$ cat src/rtl/draw_pkg.sv
// ---------------------------------------------------------------------------
// draw_pkg
// Shared definitions for the VGA object-draw path: the scheduler state
// encoding, the pass encoding (erase vs. draw) and the slot numbers that the
// game-state logic uses to place the player, enemies and bullet into the
// obj_active mask.
// Ports: none (package only).
// ---------------------------------------------------------------------------
package draw_pkg;

   // Scheduler states: IDLE between frames, SCAN inspects one slot per cycle,
   // ISSUE pulses draw_start, WAIT holds the command until the drawer is done.
   typedef enum logic [1:0] {
      IDLE  = 2'd0,
      SCAN  = 2'd1,
      ISSUE = 2'd2,
      WAIT  = 2'd3
   } sched_state_t;

   // ERASE redraws last frame's objects in background colour, DRAW renders
   // this frame's objects.
   typedef enum logic {
      DRAW  = 1'b0,
      ERASE = 1'b1
   } pass_t;

   // Slot numbers shared with the game-state logic.
   localparam int PLAYER = 0;
   localparam int ENEMY1 = 1;
   localparam int ENEMY2 = 2;
   localparam int ENEMY3 = 3;
   localparam int ENEMY4 = 4;
   localparam int BULLET = 5;

endpackage

$ cat src/rtl/draw_scheduler.sv
// ---------------------------------------------------------------------------
// draw_scheduler
// Walks the sprite slots once per frame and hands each active slot to the
// shared pixel drawer with a start/done handshake. With ERASE_PASS set, the
// slots that were active last frame are first redrawn in background colour.
//
// Ports:
//   clk           : system clock, rising edge
//   reset         : synchronous, active-high
//   frame_start   : one-cycle frame request (from vsync)
//   obj_active    : per-slot active mask, captured when a frame starts
//   draw_start    : one-cycle command to the drawer for obj_id
//   obj_id        : slot being drawn, stable until draw_done is accepted
//   erase         : current command is an erase (background colour)
//   draw_done     : one-cycle completion pulse from the drawer
//   busy          : scheduler is working on a frame
//   frame_done    : one-cycle pulse in the first idle cycle after a frame
//   frame_overrun : one-cycle pulse after a frame_start that arrived while busy
// ---------------------------------------------------------------------------
module draw_scheduler
   import draw_pkg::*;
#(
   parameter int NUM_OBJ    = 6,
   parameter int ID_W       = $clog2(NUM_OBJ),
   parameter bit ERASE_PASS = 1'b1
) (
   input  logic               clk,
   input  logic               reset,
   input  logic               frame_start,
   input  logic [NUM_OBJ-1:0] obj_active,
   output logic               draw_start,
   output logic [ID_W-1:0]    obj_id,
   output logic               erase,
   input  logic               draw_done,
   output logic               busy,
   output logic               frame_done,
   output logic               frame_overrun
);

   localparam logic [ID_W-1:0] LAST_IDX = ID_W'(NUM_OBJ - 1);

   sched_state_t       state;
   pass_t              pass;
   logic [ID_W-1:0]    idx;
   logic [NUM_OBJ-1:0] cur_mask;
   logic [NUM_OBJ-1:0] prev_mask;
   logic               frame_done_q;
   logic               frame_overrun_q;

   logic [NUM_OBJ-1:0] pass_mask;
   logic               slot_hit;
   logic               advance;

   // Select which snapshot the current pass walks, and decide whether the
   // current slot is finished: in SCAN an inactive slot is finished at once,
   // in WAIT the slot is finished when the drawer reports done. draw_done in
   // any other state is deliberately ignored.
   always_comb begin
      pass_mask = (pass == ERASE) ? prev_mask : cur_mask;
      slot_hit  = pass_mask[idx];
      advance   = 1'b0;
      if (state == SCAN) begin
         advance = !slot_hit;
      end else if (state == WAIT) begin
         advance = draw_done;
      end
   end

   // Frame sequencer. Finishing a slot either steps to the next one or, on
   // the last slot, ends the pass: the erase pass rolls straight into the
   // draw pass, the draw pass commits this frame's mask as next frame's erase
   // list and returns to IDLE with a frame_done pulse. A frame_start seen
   // outside IDLE never disturbs the frame; it only raises frame_overrun.
   always_ff @(posedge clk) begin
      if (reset) begin
         state           <= IDLE;
         pass            <= DRAW;
         idx             <= '0;
         cur_mask        <= '0;
         prev_mask       <= '0;
         frame_done_q    <= 1'b0;
         frame_overrun_q <= 1'b0;
      end else begin
         frame_done_q    <= 1'b0;
         frame_overrun_q <= frame_start && (state != IDLE);
         case (state)
            IDLE: begin
               if (frame_start) begin
                  cur_mask <= obj_active;
                  idx      <= '0;
                  if (ERASE_PASS) begin
                     pass <= ERASE;
                  end else begin
                     pass <= DRAW;
                  end
                  state <= SCAN;
               end
            end
            SCAN, WAIT: begin
               if (advance) begin
                  if (idx == LAST_IDX) begin
                     if (pass == ERASE) begin
                        pass  <= DRAW;
                        idx   <= '0;
                        state <= SCAN;
                     end else begin
                        prev_mask    <= cur_mask;
                        state        <= IDLE;
                        frame_done_q <= 1'b1;
                     end
                  end else begin
                     idx   <= idx + ID_W'(1);
                     state <= SCAN;
                  end
               end else if (state == SCAN) begin
                  state <= ISSUE;
               end
            end
            ISSUE: begin
               state <= WAIT;
            end
            default: begin
               state <= IDLE;
            end
         endcase
      end
   end

   // Every output is a direct decode of the registers above.
   assign draw_start    = (state == ISSUE);
   assign obj_id        = idx;
   assign erase         = (pass == ERASE);
   assign busy          = (state != IDLE);
   assign frame_done    = frame_done_q;
   assign frame_overrun = frame_overrun_q;

endmodule
$ cat config.mk
export PLATFORM = ihp-sg13g2
export DESIGN_NAME = draw_scheduler
export DESIGN_NICKNAME = d
export VERILOG_FILES = /design/src/rtl/draw_pkg.sv /design/src/rtl/draw_scheduler.sv
export SDC_FILE = /design/constraint.sdc
export NUM_CORES = 1
export LEC_CHECK = 0
export BUFFER_PORTS_ARGS = -buffer_cell sg13g2_buf_2
export CORE_MARGIN = 22
export CORE_UTILIZATION = 45
export DETAILED_ROUTE_END_ITERATION = 10
export GPL_TIMING_DRIVEN = 1
export PLACE_DENSITY = 0.73
export SYNTH_ARGS = -nofsm -noshare
export SYNTH_HDL_FRONTEND = slang
export SYNTH_SLANG_ARGS = --single-unit
$ cat constraint.sdc
create_clock -name clk -period 2.05 [get_ports clk]
set_clock_uncertainty 0.2 [all_clocks]
set_input_delay 0.205 -clock clk [delete_from_list [all_inputs] [get_ports clk]]
set_output_delay 0.205 -clock clk [all_outputs]
set_load 0.01 [all_outputs]
==> metrics <==
Synth area leaders=dfrbpq_1 50%, nand2_1 6.6%, a21oi_1 6.0%, mux2_1 5.5%, mux2_2 4.1%; #FFs+latches synth=20; largest area contributor in the netlist=dfrbpq_1; post-synth top area share=49.8%; fraction of layout cells with a size suffix above 1=16.7%; total routed wirelength=3.38 mm; nets@finish=174; main combinational cell family by area after synthesis=simple AND/OR/NAND/NOR gates; TritonRoute pass-1 iters=4; sw power=0.142 mW; Synth cell types=25; Cell Rows=17; highest ir drop seen on vdd=2.49 mV; vias=899; Int Pwr=0.644 mW; CTS H-tree depth=2; post-CTS sizing=0; Crit Path Max Fanout=7; Sw Share=18.1%; placed instance count=147; worst path arrival time=1.56 ns; Die X=110 microns; routed length per placed instance=20.9 microns; synthesized cell area=1970 sq um; clk sinks=20; Die Ht=110 microns; leak pwr=124 nW; placer congestion estimate=0.481; Required @ worst endpoint=1.93 ns; # Post-CTS Setup Buffers=0; Slew headroom=83.9%; Top delay family on crit path=buffers and inverters; Setup TNS=0 ns; die area=12100 sq um; PortBufs=17; complex-gate fraction of the synthesized area=11.3%; syn avg cell area=17.4 sq um; Worst Hold Class=input port to flip-flop; Slew Viols, Final=0; Worst-Skew Late Latency=0.20 ns; I/O Pins=18; Antenna Cells=0; combinational power share=12.2%; Tmin final=1.68 ns; vias in the first global route=888; synth-to-layout area growth=23.7%; crit path kind=input port to flip-flop; fmax=596 MHz; clock tree buffer depth=2; first-pass GRT wire length=5.57 mm; Seq pwr share=71.0%; Setup crit start kind=input port; Synth Warn #=1; largest net degree at the start of global routing=9; RSZ-0062 raised after global routing=no; multiplexer share of the synthesized area=13.5%; Tapcells=0; hpwl dp=2.51 mm; vias per std cell=5.55; initial antenna violation count=0; CTS clk-pin slew, worst paths=0.06 ns; Max stage delay on crit path=0.37 ns; WP buf/inv=4; hold violation total from the final report=0; DR iter-0 viols=49; clock power share=16.8%; pwr dens=323 nW/um^2; gr usage total=4.27%; Core ar.=4230 sq um; critical path capture point type=flip-flop; Final Non-Filler Cells=162; fin crit share=81.9%; grt ovf=0; Seq/Total Area, Yosys=49.8%; CTS tree=built; Synth Instances=113; Starting Density=46.6%; simple-gate share of the synthesized area=20.6%; slowest CP cell=dlygate4sd3_1; critical-path cell list=dlygate4sd3_1 -> buf_2 -> inv_1 -> nor2_1 -> nand2_1 -> a21oi_1 -> dlygate4sd3_1; xor and xnor area share after synthesis=0%; Num CTS Buffers=5; DRC Markers=0; worst slew pin tran=0.405 ns; most frequent CP cell=dlygate4sd3_1; root buffer cell=buf_2; max-fanout violation count=0; post-route ant nets=0; outcome=finished clean; max_cap viols=0; final setup fails=0
[worst paths after layout]
path	start	to	slack, ns	cells past startpoint
max	frame_start	cur_mask[4]	0.37	7
min	draw_done	frame_done	0.01	3
max reg2reg	state[1]	cur_mask[4]	0.42	6
min reg2reg	cur_mask[1]	cur_mask[1]	0.12	2
[synth_stat cells]
| cell | count |
|---|---|
| a21o_1 | 3 |
| a21oi_1 | 13 |
| a221oi_1 | 2 |
| a22oi_1 | 1 |
| and2_1 | 1 |
| and4_1 | 1 |
| buf_1 | 2 |
| buf_2 | 2 |
| buf_8 | 1 |
| dfrbpq_1 | 20 |
| inv_1 | 6 |
| mux2_1 | 6 |
| mux2_2 | 4 |
| mux4_1 | 2 |
| nand2_1 | 18 |
| nand2b_1 | 1 |
| nand3_1 | 1 |
| nand3b_1 | 1 |
| nand4_1 | 2 |
| nor2_1 | 8 |
| nor2b_1 | 7 |
| nor3_1 | 6 |
| nor4_2 | 1 |
| o21ai_1 | 3 |
| tiehi | 1 |
[what timing repair did]
action / 4_1_cts / 5_1_grt
hold buffers: 10 / 0
hold endpoints to repair: 10 / 0
setup endpoints to repair: 0 / 0
[routing by layer]
layer,GRT usage (%),routed length (microns)
Metal4,0,92
Metal3,6.37,1480
Metal2,11.4,1810
Metal5,0,0
[placed cells by master (no fill, tap or decap), types with 2 or more instances in the layout]
master and instances:
nor2b_1 7, dfrbpq_1 20, nand2_1 18, a21oi_1 13
mux4_1 2, tiehi 20, mux2_1 6, buf_1 3
nor3_1 6, nor2_1 8, buf_2 22, dlygate4sd3_1 10
a21o_1 3, a221oi_1 2, inv_1 6, mux2_2 4
o21ai_1 3, nand4_1 2
[area by class of cell]
cell class / instances / area, sq um
fill: 230 / 1790
sequential: 20 / 980
clock buffer: 5 / 45.4
multi-input combinational: 81 / 893
tie: 20 / 145
timing repair buffer: 30 / 339
inverter: 6 / 32.7
[kinds of logic after synthesis]
group           count (synthesis)
simple gates                   47
compound gates                 22
flops                          20
mux                            12
buf+inv                        11
other cells                     1
[through the flow]
step                cell area, sq um  util (%)  hold WS (ns)  setup slack, ns  power (mW)
finish                          2430      57.6        0.0138            0.371       0.787
global route                    2430      57.6        0.0266            0.291       0.818
CTS                             2430      57.6       0.00568            0.420       0.791
detailed placement              2230      52.7         0.108            0.478       0.651
global placement                2230      52.7         0.104            0.486       0.650
floorplan                       2110         -        0.0869            0.703       0.628
[power groups by stage]
stage               clock network, mW  logic (mW)  registers [mW]
finish                          0.132      0.0962           0.558
floorplan                           0      0.0651           0.563
global route                    0.154       0.106           0.558
global placement                    0      0.0829           0.567
CTS                             0.137      0.0961           0.557
detailed placement                  0      0.0843           0.567
[registers in the layout, summed over array words and instances (netlist names)]
register	flops
state	2
obj_id	3
cur_mask	6
prev_mask	6
frame_overrun	1
frame_done	1
erase	1
[tightest hold or removal path: stages]
cell	delay (ns)
buf_2	0.07
nand2_1	0.06
a21oi_1	0.06
No activity file was read; power rests on OpenSTA's default activity.
